[src/rtl/param_frame_tx_if.sv]
// Word-input handshake for param_frame_tx: the source drives {id, data} under valid/ready.
// Widths must match the parameters of the param_frame_tx instance this bundle connects to.
interface param_frame_tx_if #(
  parameter int DATA_WIDTH = 32,
  parameter int ID_WIDTH   = 8
);
  logic                  in_valid;
  logic                  in_ready;
  logic [DATA_WIDTH-1:0] in_data;
  logic [ID_WIDTH-1:0]   in_id;

  modport master (output in_valid, output in_data, output in_id, input in_ready);
  modport slave  (input in_valid, input in_data, input in_id, output in_ready);
endinterface

[src/rtl/param_frame_tx.sv]
// Tagged-word serial transmitter: frames each accepted {id, data} word as
// start(0), id LSB-first, data LSB-first, even parity, stop(1), each bit CLKS_PER_BIT cycles.
module param_frame_tx #(
  parameter int DATA_WIDTH   = 32,
  parameter int ID_WIDTH     = 8,
  parameter int CLKS_PER_BIT = 16
) (
  input  logic             clk,
  input  logic             rst_n,
  param_frame_tx_if.slave  in_if,
  output logic             tx_line,
  output logic             busy,
  output logic             done
);

  localparam int CNT_M  = (CLKS_PER_BIT < 2) ? 2 : CLKS_PER_BIT;
  localparam int BIT_MX = (ID_WIDTH > DATA_WIDTH) ? ID_WIDTH : DATA_WIDTH;
  localparam int BIT_M  = (BIT_MX < 2) ? 2 : BIT_MX;
  localparam int CNT_W  = $clog2(CNT_M);
  localparam int BIT_W  = $clog2(BIT_M);

  localparam logic [CNT_W-1:0] CNT_LAST = CNT_W'(CLKS_PER_BIT - 1);
  localparam logic [BIT_W-1:0] ID_LAST  = BIT_W'(ID_WIDTH - 1);
  localparam logic [BIT_W-1:0] DAT_LAST = BIT_W'(DATA_WIDTH - 1);

  localparam logic [2:0] S_IDLE   = 3'd0;
  localparam logic [2:0] S_START  = 3'd1;
  localparam logic [2:0] S_ID     = 3'd2;
  localparam logic [2:0] S_DATA   = 3'd3;
  localparam logic [2:0] S_PARITY = 3'd4;
  localparam logic [2:0] S_STOP   = 3'd5;

  logic [2:0]            state;
  logic [CNT_W-1:0]      cnt;
  logic [BIT_W-1:0]      bit_idx;
  logic [ID_WIDTH-1:0]   id_sr;
  logic [DATA_WIDTH-1:0] data_sr;
  logic [ID_WIDTH-1:0]   id_next;
  logic [DATA_WIDTH-1:0] data_next;
  logic                  parity;
  logic                  ready_en;
  logic                  accept;

  // ready_en keeps in_ready low until the first edge after reset is released
  always_ff @(posedge clk or negedge rst_n) begin
    if (!rst_n) ready_en <= 1'b0;
    else        ready_en <= 1'b1;
  end

  assign in_if.in_ready = ready_en && (state == S_IDLE);
  assign busy           = (state != S_IDLE);
  assign accept         = in_if.in_valid && in_if.in_ready;
  assign id_next        = id_sr >> 1;
  assign data_next      = data_sr >> 1;

  // tx_line is loaded with the level of the bit being entered, so it is purely registered
  always_ff @(posedge clk or negedge rst_n) begin
    if (!rst_n) begin
      state   <= S_IDLE;
      cnt     <= '0;
      bit_idx <= '0;
      id_sr   <= '0;
      data_sr <= '0;
      parity  <= 1'b0;
      tx_line <= 1'b1;
      done    <= 1'b0;
    end else begin
      done <= 1'b0;
      if (state == S_IDLE) begin
        if (accept) begin
          state   <= S_START;
          cnt     <= '0;
          bit_idx <= '0;
          id_sr   <= in_if.in_id;
          data_sr <= in_if.in_data;
          parity  <= ^{in_if.in_id, in_if.in_data};
          tx_line <= 1'b0;
        end
      end else if (cnt != CNT_LAST) begin
        cnt <= cnt + CNT_W'(1);
      end else begin
        cnt <= '0;
        case (state)
          S_START: begin
            state   <= S_ID;
            tx_line <= id_sr[0];
          end
          S_ID: begin
            if (bit_idx == ID_LAST) begin
              state   <= S_DATA;
              bit_idx <= '0;
              tx_line <= data_sr[0];
            end else begin
              bit_idx <= bit_idx + BIT_W'(1);
              id_sr   <= id_next;
              tx_line <= id_next[0];
            end
          end
          S_DATA: begin
            if (bit_idx == DAT_LAST) begin
              state   <= S_PARITY;
              bit_idx <= '0;
              tx_line <= parity;
            end else begin
              bit_idx <= bit_idx + BIT_W'(1);
              data_sr <= data_next;
              tx_line <= data_next[0];
            end
          end
          S_PARITY: begin
            state   <= S_STOP;
            tx_line <= 1'b1;
          end
          S_STOP: begin
            state   <= S_IDLE;
            done    <= 1'b1;
            tx_line <= 1'b1;
          end
          default: begin
            state   <= S_IDLE;
            tx_line <= 1'b1;
          end
        endcase
      end
    end
  end

endmodule

[src/flat_wrapper.sv]
// flat-port wrapper written by rule: the top's interface ports become plain ports
module param_frame_tx_flat 
#(
  parameter int DATA_WIDTH   = 32,
  parameter int ID_WIDTH     = 8,
  parameter int CLKS_PER_BIT = 16
)
  (clk, rst_n, tx_line, busy, done, in_if_in_valid, in_if_in_data, in_if_in_id, in_if_in_ready);
  param_frame_tx_if #(.DATA_WIDTH(DATA_WIDTH), .ID_WIDTH(ID_WIDTH)) in_if_i ();
  input  logic clk;
  input  logic rst_n;
  output logic tx_line;
  output logic busy;
  output logic done;
  input wire logic [$bits(in_if_i.in_valid)-1:0] in_if_in_valid;
  input wire logic [$bits(in_if_i.in_data)-1:0] in_if_in_data;
  input wire logic [$bits(in_if_i.in_id)-1:0] in_if_in_id;
  output wire logic [$bits(in_if_i.in_ready)-1:0] in_if_in_ready;
  assign in_if_i.in_valid = in_if_in_valid;
  assign in_if_i.in_data = in_if_in_data;
  assign in_if_i.in_id = in_if_in_id;
  assign in_if_in_ready = in_if_i.in_ready;
  param_frame_tx #(.DATA_WIDTH(DATA_WIDTH), .ID_WIDTH(ID_WIDTH), .CLKS_PER_BIT(CLKS_PER_BIT)) u_core (.clk(clk), .rst_n(rst_n), .in_if(in_if_i), .tx_line(tx_line), .busy(busy), .done(done));
endmodule
[config.mk]
export PLATFORM = asap7
export DESIGN_NAME = param_frame_tx_flat
export DESIGN_NICKNAME = d
export VERILOG_FILES = /design/src/rtl/param_frame_tx_if.sv /design/src/rtl/param_frame_tx.sv /design/src/flat_wrapper.sv
export SDC_FILE = /design/constraint.sdc
export NUM_CORES = 1
export LEC_CHECK = 0
export BUFFER_PORTS_ARGS = -buffer_cell BUFx3_ASAP7_75t_R
export CAP_MARGIN = 20
export CORE_MARGIN = 1
export CORE_UTILIZATION = 55
export CORNER = BC
export CTS_BUF_LIST = BUFx16f_ASAP7_75t_R
export DETAILED_ROUTE_END_ITERATION = 7
export PLACE_DENSITY = 0.86
export SLEW_MARGIN = 40
export SYNTH_ARGS = -nofsm -noshare
export SYNTH_HDL_FRONTEND = slang
export SYNTH_SLANG_ARGS = --single-unit
[constraint.sdc]
# times in ps, capacitances in fF
create_clock -name clk -period 400 [get_ports clk]
set_input_delay 60 -clock clk [delete_from_list [all_inputs] [get_ports clk]]
set_output_delay 60 -clock clk [all_outputs]
set_load 3 [all_outputs]
==> metrics.yaml, run 1 <==
number_of_global_route_vias_before_repair: 3105
vias_per_cell: 6.86
arrival_worst_endpoint_ps: 300
worstSetupPathType: "reg2reg"
post_synth_instance_area_um2: 49.7
worst_slew_pin_slew_ps: 155
cts_root_buf: "BUFx16f_ASAP7_75t_R"
n_antenna_cell: 0
synth.lib_cells_used.distinct: 28
fp.dieH_um: 11.5
drt_first_pass_iters: 3
power_switching_share_pct: 33.2
flop_and_latch_count_out_of_synthesis: 56
power.density_nw_per_um2: 16400
power.share.combinational_pct: 38.0
layout_cell_share_with_drive_strength_beyond_1_pct: 38.3
post_dp_hpwl_um: 605
final_hold_viols: 0
worst_clock_skew_ps: 3.38
syn2layout_area_growth_pct: 18.3
drtAntennaViolNets: 0
p_sw_mw: 0.319
num-fill-cells: 434
clock_input_transition_at_the_sequential_cells_of_the_worst_setup_and_hold_paths_ps: 10
share_of_power_burned_in_registers_pct: 41.7
wl_m3_um: 427
static-leakage-power_nw: 35.5
grt_start_max_net_pins: 85
slew_viol_final: 0
place_area_um2: 57.0
postCtsSetupRepairBufs: 0
cts_tree: "done"
place.detailed.instances: 478
cellInternalPower_mw: 0.642
synth.most_common_cell: "DFFASRHQNx1_ASAP7_75t_R"
layout.cells.non_filler: 486
gp_congestion: 0.529
start_util_pct: 57.2
detail_route.wl_per_cell_um: 1.71
io-pin-count: 47
synth_seq_area_share_pct: 42.7
timing.final.crit_share_pct: 70.6
crit_fanout: 84
synth_top_cells_by_count: "DFFASRHQNx1_ASAP7_75t_R, NAND2x1_ASAP7_75t_R, AOI21x1_ASAP7_75t_R, OA211x2_ASAP7_75t_R, XNOR2x2_ASAP7_75t_R"
yosysTopAreaCell: "DFFASRHQNx1_ASAP7_75t_R"
status: "completed"
rsz_0062_raised_after_global_routing: "no"
synth-warning-count: 1
dieArea_um2: 132
drt-initial-drc-count: 166
m4_routed_wl_um: 81
setup.worst_path.start_class: "flip-flop"
endpoint_kind: "flip-flop"
grt.overflow.total: 0
floorplan.rows: 34
postLayoutCellArea_um2: 58.8
clockPowerShare_pct: 20.3
post-layout-total-power_mw: 0.961
cts_resized: 0
drt-m2-wl_um: 283
timing.setup.tns_ps: 0
critPathRequiredTime_ps: 418
globalRouteTotalUtil_pct: 7.89
htree_levels: 2
max-slew-margin-rel_pct: 51.7
finalHoldWorstSlack_ps: 39.0
core_um2: 86.8
ctsHoldBuffers: 0
synth_area_leaders: "DFFASRHQNx1_ASAP7_75t_R, XNOR2x2_ASAP7_75t_R, AOI21x1_ASAP7_75t_R"
buffer_ports.inserted: 46
numnets_final: 460
worst_hold_path_type: "reg2reg"
routed-via-count: 3332
maxCapViolCount: 0
synth_top_area_share_pct: 42.7
peak_clock_frequency_supported_by_timing_mhz: 3540
drt_wl_total_um: 829
least_setup_slack_across_all_paths_after_layout_ps: 118
final.min_clock_period_ps: 282
clkSinkCount: 56
place_worst_setup_slack_ps: 120
synth-async-reset-ratio_pct: 100
grt_first_pass_wirelength_mm: 1.43
die_width_um: 11.5
syn_avg_cell_area_um2: 0.154
cts_max_path_buffers: 2
tritoncts.num_buffers: 5
utilization_pct: 67.7
detail_route.drc_violations: 0
power.ir.vdd_worst_uv: 4720
setup_viol: 0
clock_latency_ps: 33
synth-main-ff-cell: "DFFASRHQNx1_ASAP7_75t_R"
synthCells: 322
[worst max-delay path, stage by stage, from the launching register on]
cell	delay, ps
DFFASRHQNx1_ASAP7_75t_R	55
AND3x2_ASAP7_75t_R	23
BUFx6f_ASAP7_75t_R	26
AND3x1_ASAP7_75t_R	34
AO21x2_ASAP7_75t_R	29
NAND2x1_ASAP7_75t_R	12
BUFx3_ASAP7_75t_R	41
AO22x1_ASAP7_75t_R	24
[state kept, by name, indices dropped and copies added, names as in the netlist]
name,count
u_core.done,1
u_core.parity,1
u_core.data_sr,32
u_core.cnt,4
u_core.tx_line,1
u_core.id_sr,8
u_core.bit_idx,5
u_core.ready_en,1
u_core.state,3
[placed cells by master (no fill, tap or decap), types with 2 or more instances in the layout]
cell type,instances
OR3x1_ASAP7_75t_R,8
DFFASRHQNx1_ASAP7_75t_R,56
AO21x1_ASAP7_75t_R,13
AOI21x1_ASAP7_75t_R,42
AO32x1_ASAP7_75t_R,2
XOR2x2_ASAP7_75t_R,5
INVx1_ASAP7_75t_R,19
BUFx16f_ASAP7_75t_R,5
OA211x2_ASAP7_75t_R,40
OA21x2_ASAP7_75t_R,9
OR2x6_ASAP7_75t_R,2
TIEHIx1_ASAP7_75t_R,57
AO22x1_ASAP7_75t_R,2
NOR2x1_ASAP7_75t_R,2
AND2x2_ASAP7_75t_R,5
INVx2_ASAP7_75t_R,2
NAND2x1_ASAP7_75t_R,45
OAI21x1_ASAP7_75t_R,5
BUFx3_ASAP7_75t_R,47
AND3x1_ASAP7_75t_R,3
OR4x1_ASAP7_75t_R,3
XNOR2x2_ASAP7_75t_R,33
AO21x2_ASAP7_75t_R,2
OR2x2_ASAP7_75t_R,4
[power groups by stage]
stage | sequential, mW | combinational (mW) | clock [mW]
6_report | 0.401 | 0.365 | 0.195
5_1_grt | 0.406 | 0.381 | 0.202
4_1_cts | 0.401 | 0.364 | 0.196
3_5_place_dp | 0.405 | 0.363 | 0
3_3_place_gp | 0.403 | 0.358 | 0
2_1_floorplan | 0.396 | 0.328 | 0
[layout make-up]
class | instances | area (um^2) | area share [%]
Clock buffer | 5 | 1.60 | 2.73
Sequential cell | 56 | 21.2 | 36.1
Tap cell | 68 | 1.98 | 3.37
Clock inverter | 3 | 0.190 | 0.323
Inverter | 19 | 0.831 | 1.41
Multi-Input combinational cell | 230 | 26.2 | 44.5
Timing Repair Buffer | 48 | 4.26 | 7.25
Tie cell | 57 | 2.49 | 4.24
[routing by layer]
layer	GRT usage, %	share of wire, %	vias up
M3	15.9	52	209
M2	18.3	34	1846
M1	-	-	1242
M5	2.53	4.3	0
M6	0	0	0
M7	0	0	-
M4	2.03	9.8	35
[final timing paths]
kind                                     from                 end  slack (ps)  cells after the start
hold / removal             u_core.data_sr[27]  u_core.data_sr[27]          39                      1
min in group asynchronous               rst_n     u_core.id_sr[4]          42                      1
hold reg to reg            u_core.data_sr[27]  u_core.data_sr[27]          39                      1
max in group asynchronous               rst_n      u_core.tx_line         295                      1
setup reg to reg              u_core.state[0]  u_core.data_sr[31]         118                      7
setup / recovery              u_core.state[0]  u_core.data_sr[31]         118                      7
[logic make-up after synthesis]
family | after synthesis | synth area share, %
compound gates | 115 | 26.0
xor+xnor | 39 | 12.6
buf+inv | 35 | 4.46
flops | 56 | 42.7
other cells | 1 | 0.0881
simple gates | 76 | 14.1
(Power assumes the default switching activity.)
==> inputs of run 2 (changes only) <==
--- a/config.mk
+++ b/config.mk
@@ -8,7 +8,7 @@
 export BUFFER_PORTS_ARGS = -buffer_cell BUFx3_ASAP7_75t_R
 export CAP_MARGIN = 20
 export CORE_MARGIN = 1
-export CORE_UTILIZATION = 55
+export CORE_UTILIZATION = 53
 export CORNER = BC
 export CTS_BUF_LIST = BUFx16f_ASAP7_75t_R
 export DETAILED_ROUTE_END_ITERATION = 7
==> constraint.sdc (replaced) <==
# times in ps, capacitances in fF
create_clock -name clk -period 250 [get_ports clk]
set_input_delay 37.5 -clock clk [delete_from_list [all_inputs] [get_ports clk]]
set_output_delay 37.5 -clock clk [all_outputs]
set_load 3 [all_outputs]
==> metrics.yaml, run 2 (synthesis results as in run 1) <==
timing.setup.tns_ps: 0  # unchanged
drt_first_pass_iters: 4  # +1
final_common_cell: "TIEHIx1_ASAP7_75t_R"
grt.overflow.total: 0  # unchanged
flip_flop_count_of_the_largest_register_after_layout: 32  # unchanged
detail_route.wl_per_cell_um: 1.70  # -0.59%
drt_wl_total_um: 836  # +0.84%
critPathRequiredTime_ps: 267  # -151 ps
fp.dieH_um: 11.7  # +1.5%
utilization_pct: 65.2  # -2.5 points
rsz_0062_raised_after_global_routing: "no"
routed-via-count: 3324  # -0.24%
num-fill-cells: 448  # +3.2%
wl_m3_um: 439  # +2.8%
post-layout-total-power_mw: 1.55  # +61%
place.detailed.instances: 486  # +1.7%
layout.cells.non_filler: 493  # +1.4%
timing.reg2reg.worst_path_depth: 7  # unchanged
cts_root_buf: "BUFx16f_ASAP7_75t_R"
cts_tree: "done"
worstSetupPathType: "reg2reg"
ctsHoldBuffers: 0  # unchanged
clkSinkCount: 56  # unchanged
worst_clock_skew_ps: 2.70  # -0.673 ps
endpoint_kind: "flip-flop"
gp_congestion: 0.521  # -1.5%
reg_top3: "u_core.data_sr: 32 flops, u_core.id_sr: 8 flops, u_core.bit_idx: 5 flops"
clock_latency_ps: 33  # about the same
setup.worst_path.start_class: "flip-flop"
maxCapViolCount: 0  # unchanged
vias_per_cell: 6.74  # -1.7%
worst_hold_path_type: "in2async"
drt-initial-drc-count: 151  # -9.0%
tritoncts.num_buffers: 5  # unchanged
postCtsSetupRepairBufs: 0  # unchanged
slew_viol_final: 0  # unchanged
number_of_global_route_vias_before_repair: 3165  # +1.9%
final_hold_viols: 0  # unchanged
worst_slew_pin_slew_ps: 165  # +10.7 ps
grt_first_pass_wirelength_mm: 1.42  # -0.77%
globalRouteTotalUtil_pct: 7.79  # -0.098 points
m4_routed_wl_um: 78  # -3.7%
timing.final.crit_share_pct: 95.7  # +25 points
clockPowerShare_pct: 19.8  # -0.5 points
n_antenna_cell: 0  # unchanged
syn2layout_area_growth_pct: 19.3
detail_route.drc_violations: 0  # unchanged
power.density_nw_per_um2: 26100  # +59%
status: "completed"
power.ir.vdd_worst_uv: 7260  # +54%
dieArea_um2: 136  # +3.1%
static-leakage-power_nw: 36.1  # +1.8%
mostFrequentLayoutCells: "TIEHIx1_ASAP7_75t_R, DFFASRHQNx1_ASAP7_75t_R, BUFx3_ASAP7_75t_R, NAND2x1_ASAP7_75t_R, AOI21x1_ASAP7_75t_R"
drt-m2-wl_um: 287  # +1.4%
max_flop_register: "u_core.data_sr"
numnets_final: 466  # +1.3%
core_um2: 90.8  # +4.7%
p_sw_mw: 0.510  # +60%
die_width_um: 11.7  # +1.5%
crit_fanout: 31  # -63%
start_util_pct: 54.7  # -2.6 points
clock_input_transition_at_the_sequential_cells_of_the_worst_setup_and_hold_paths_ps: 10  # about the same
post_dp_hpwl_um: 620  # +2.4%
io-pin-count: 47  # unchanged
floorplan.rows: 35  # +2.9%
htree_levels: 2  # unchanged
final.min_clock_period_ps: 239  # -43.0 ps
cellInternalPower_mw: 1.04  # +61%
share_of_power_burned_in_registers_pct: 41.1  # -0.6 points
layout_cell_share_with_drive_strength_beyond_1_pct: 39.0  # +0.73 points
max-slew-margin-rel_pct: 48.3  # -3.3 points
peak_clock_frequency_supported_by_timing_mhz: 4180  # +18%
power.share.combinational_pct: 39.1  # +1.1 points
drtAntennaViolNets: 0  # unchanged
arrival_worst_endpoint_ps: 256  # -44 ps
buffer_ports.inserted: 46  # unchanged
grt_start_max_net_pins: 57  # -33%
cts_resized: 0  # unchanged
cts_max_path_buffers: 2  # unchanged
power_switching_share_pct: 33.0  # -0.18 points
setup_viol: 0  # unchanged
## run 2: changes by cell type in the layout (fill, tap and decap cells not counted), sizes merged
cell / before / now
INV: 22 / 21
BUF: 53 / 59
## run 2: final cells by class
| class | instances | area (um^2) | share of cell area (%) |
|---|---|---|---|
| Inverter | 19 | 0.831 | 1.40 |
| Tap cell | 70 | 2.04 | 3.44 |
| Clock buffer | 5 | 1.60 | 2.71 |
| Timing Repair Buffer | 54 | 4.78 | 8.07 |
| Clock inverter | 2 | 0.117 | 0.197 |
| Sequential cell | 56 | 21.2 | 35.8 |
| Multi-Input combinational cell | 230 | 26.2 | 44.2 |
| Tie cell | 57 | 2.49 | 4.21 |
## run 2: worst max-delay path, stage by stage (launching register included)
cell                     delay, ps
DFFASRHQNx1_ASAP7_75t_R         49
OR2x6_ASAP7_75t_R               26
OR3x2_ASAP7_75t_R               31
OR2x6_ASAP7_75t_R               23
AO21x2_ASAP7_75t_R              21
AND2x4_ASAP7_75t_R              23
OA211x2_ASAP7_75t_R             35
AOI21x1_ASAP7_75t_R             10
## run 2: per-layer routing
metal,up-vias,global-route usage [%],share of wire (%)
M7,-,0,0
M6,0,0,0
M5,0,2.11,3.7
M4,29,2.19,9.3
M3,198,16.5,53
M2,1844,17.1,34
M1,1253,-,-
## run 2: final timing paths
kind	slack, ps	endpoint	start
min reg2reg	39	u_core.data_sr[11]	u_core.data_sr[11]
min in group clk	21	u_core.id_sr[7]	in_if_in_id[7]
min	12	u_core.cnt[2]	rst_n
max	11	u_core.data_sr[4]	u_core.bit_idx[1]
max reg2reg	11	u_core.data_sr[4]	u_core.bit_idx[1]
max in group asynchronous	186	u_core.tx_line	rst_n
## run 2: power by group through the flow
stage | combinational [mW] | sequential, mW | clock (mW)
5_1_grt | 0.632 | 0.644 | 0.317
3_3_place_gp | 0.592 | 0.639 | 0
2_1_floorplan | 0.524 | 0.633 | 0
4_1_cts | 0.604 | 0.636 | 0.309
6_report | 0.604 | 0.635 | 0.307
3_5_place_dp | 0.604 | 0.640 | 0
## run 2: per-stage QoR
| stage | instance area (um^2) | setup WS [ps] | hold slack (ps) |
|---|---|---|---|
| after CTS | 59.3 | 14.3 | 20.5 |
| after floorplan | 52.1 | 20.8 | 11.7 |
| final | 59.3 | 10.6 | 12.4 |
| after global routing | 59.3 | 5.76 | 21.2 |
| after global placement | 57.5 | 20.5 | 38.4 |
| after detailed placement | 57.5 | 16.4 | 38.6 |
==> inputs of run 3 (changes only) <==
--- a/config.mk
+++ b/config.mk
@@ -13,6 +13,7 @@
 export CTS_BUF_LIST = BUFx16f_ASAP7_75t_R
 export DETAILED_ROUTE_END_ITERATION = 7
 export PLACE_DENSITY = 0.86
+export REMOVE_ABC_BUFFERS = 1
 export SLEW_MARGIN = 40
 export SYNTH_ARGS = -nofsm -noshare
 export SYNTH_HDL_FRONTEND = slang
==> constraint.sdc (replaced) <==
# times in ps, capacitances in fF
create_clock -name clk -period 220 [get_ports clk]
set_input_delay 33 -clock clk [delete_from_list [all_inputs] [get_ports clk]]
set_output_delay 33 -clock clk [all_outputs]
set_load 3 [all_outputs]
==> metrics.yaml, run 3 (synthesis results as in run 1) <==
status: "completed"
core_um2: 90.8  # unchanged
num-fill-cells: 434  # -3.1%
cts_root_buf: "BUFx16f_ASAP7_75t_R"
detail_route.drc_violations: 0  # unchanged
syn2layout_area_growth_pct: 22.5
drtAntennaViolNets: 0  # unchanged
drt-initial-drc-count: 124  # -18%
n_antenna_cell: 0  # unchanged
place_area_um2: 58.6  # +1.8%
mostFrequentLayoutCells: "BUFx3_ASAP7_75t_R, TIEHIx1_ASAP7_75t_R, DFFASRHQNx1_ASAP7_75t_R, NAND2x1_ASAP7_75t_R, AOI21x1_ASAP7_75t_R"
final.min_clock_period_ps: 217  # -22.8 ps
grt_start_max_net_pins: 43  # -25%
final_hold_viols: 0  # unchanged
clock_latency_ps: 33  # about the same
worst_clock_skew_ps: 3.03  # +0.323 ps
detail_route.wl_per_cell_um: 1.75  # +3.3%
die_width_um: 11.7  # unchanged
htree_levels: 2  # unchanged
endpoint_kind: "flip-flop"
rsz_0062_raised_after_global_routing: "no"
post_dp_hpwl_um: 665  # +7.3%
static-leakage-power_nw: 38.0  # +5.0%
max-slew-margin-rel_pct: 67.8  # +20 points
worst_slew_pin_slew_ps: 103  # -62.4 ps
ff2ff_setup_slack_ps: 3  # -7 ps
finalHoldWorstSlack_ps: 7.16  # -5.21 ps
fp.dieH_um: 11.7  # unchanged
tritoncts.num_buffers: 5  # unchanged
slew_viol_final: 0  # unchanged
globalRoutem2Util_pct: 17.2  # +0.023 points
gr-usage-m3_pct: 17.4  # +0.88 points
dieArea_um2: 136  # unchanged
power.density_nw_per_um2: 30100  # +15%
arrival_worst_endpoint_ps: 234  # -22 ps
grt_use_m4_pct: 2.60  # +0.41 points
worstSetupPathType: "reg2reg"
worst_hold_path_type: "in2async"
flip_flop_count_of_the_largest_register_after_layout: 32  # unchanged
globalRouteTotalUtil_pct: 8.04  # +0.25 points
setup.worst_path.start_class: "flip-flop"
crit_fanout: 15  # -52%
clock_input_transition_at_the_sequential_cells_of_the_worst_setup_and_hold_paths_ps: 11  # about the same
reg_top3: "u_core.data_sr: 32 flops, u_core.id_sr: 8 flops, u_core.bit_idx: 5 flops"
critPathRequiredTime_ps: 238  # -29 ps
final_common_cell: "BUFx3_ASAP7_75t_R"
max_flop_register: "u_core.data_sr"
clkSinkCount: 56  # unchanged
io-pin-count: 47  # unchanged
drt_first_pass_iters: 4  # unchanged
grt_first_pass_wirelength_mm: 1.44  # +1.3%
utilization_pct: 67.0  # +1.7 points
gp_congestion: 0.524  # +0.52%
vias_per_cell: 6.79  # +0.73%
drt_wl_total_um: 892  # +6.7%
setup_viol: 0  # unchanged
buffer_ports.inserted: 46  # unchanged
postLayoutCellArea_um2: 60.9  # +2.7%
grt.overflow.total: 0  # unchanged
peak_clock_frequency_supported_by_timing_mhz: 4620  # +11%
globalRoute.busiestLayer: "M3"
layout_cell_share_with_drive_strength_beyond_1_pct: 41.0  # +2.0 points
number_of_global_route_vias_before_repair: 3228  # +2.0%
numnets_final: 481  # +3.2%
floorplan.rows: 35  # unchanged
maxCapViolCount: 0  # unchanged
timing.final.crit_share_pct: 98.5  # +2.7 points
routed-via-count: 3457  # +4.0%
power.ir.vdd_worst_uv: 9110  # +26%
start_util_pct: 54.7  # unchanged
cts_tree: "done"
cts_max_path_buffers: 2  # unchanged
run 3: layout make-up:
class	instances	area, um^2	area share, %
tie cells	57	2.49	4.10
multi-input cells	232	26.5	43.5
clock inverters	3	0.190	0.311
clock buffers	5	1.60	2.64
inverters	19	0.831	1.37
flip-flops and latches	56	21.2	34.9
repair buffers	67	5.98	9.82
well taps	70	2.04	3.35
run 3: report_power, final:
group          total [mW]  leakage (nW)  switching (mW)  internal (mW)
Combinational       0.765          29.3           0.352          0.413
Clock               0.356          1.74           0.144          0.213
Sequential          0.709          6.86           0.114          0.596
Total                1.83          38.0           0.610           1.22
run 3: per-layer routing:
layer  routed length (um)  vias up
M7                      0        -
M6                      0        0
M5                     28        0
M4                     86       35
M3                    483      233
M2                    294     1903
M1                      -     1286
run 3: final timing paths:
check                      cells after the start                 end               start
min reg2reg                                    1  u_core.data_sr[30]  u_core.data_sr[30]
max reg2reg                                    7  u_core.data_sr[28]   u_core.bit_idx[1]
max                                            7  u_core.data_sr[28]   u_core.bit_idx[1]
min                                            1       u_core.cnt[3]               rst_n
min in group clk                               2  u_core.data_sr[31]   in_if_in_data[31]
max in group asynchronous                      2  u_core.data_sr[28]               rst_n
run 3: what timing repair did:
item	in CTS	in global routing
setup buffers	0	1
gates resized for setup	2	3
pin swaps	0	3
hold buffers	0	0
cloned	0	2
endpoints found under the setup margin	1	32
run 3: metrics by stage:
step	cells	worst slack (ps)	setup TNS, ps	power [mW]
3_5_place_dp	498	2.44	0	1.45
6_report	509	3.40	0	1.83
3_3_place_gp	498	4.13	0	1.43
2_1_floorplan	362	-213	-8914	1.29
4_1_cts	506	0.136	0	1.81
5_1_grt	509	0.0141	0	1.88
run 3: worst max-delay path: stages, from the launching register on:
cell and delay (ps):
DFFASRHQNx1_ASAP7_75t_R 45, OR2x6_ASAP7_75t_R 23, OR3x2_ASAP7_75t_R 26, OR2x6_ASAP7_75t_R 19
AO21x2_ASAP7_75t_R 24, AND2x4_ASAP7_75t_R 22, OA211x2_ASAP7_75t_R 29, AOI21x1_ASAP7_75t_R 9
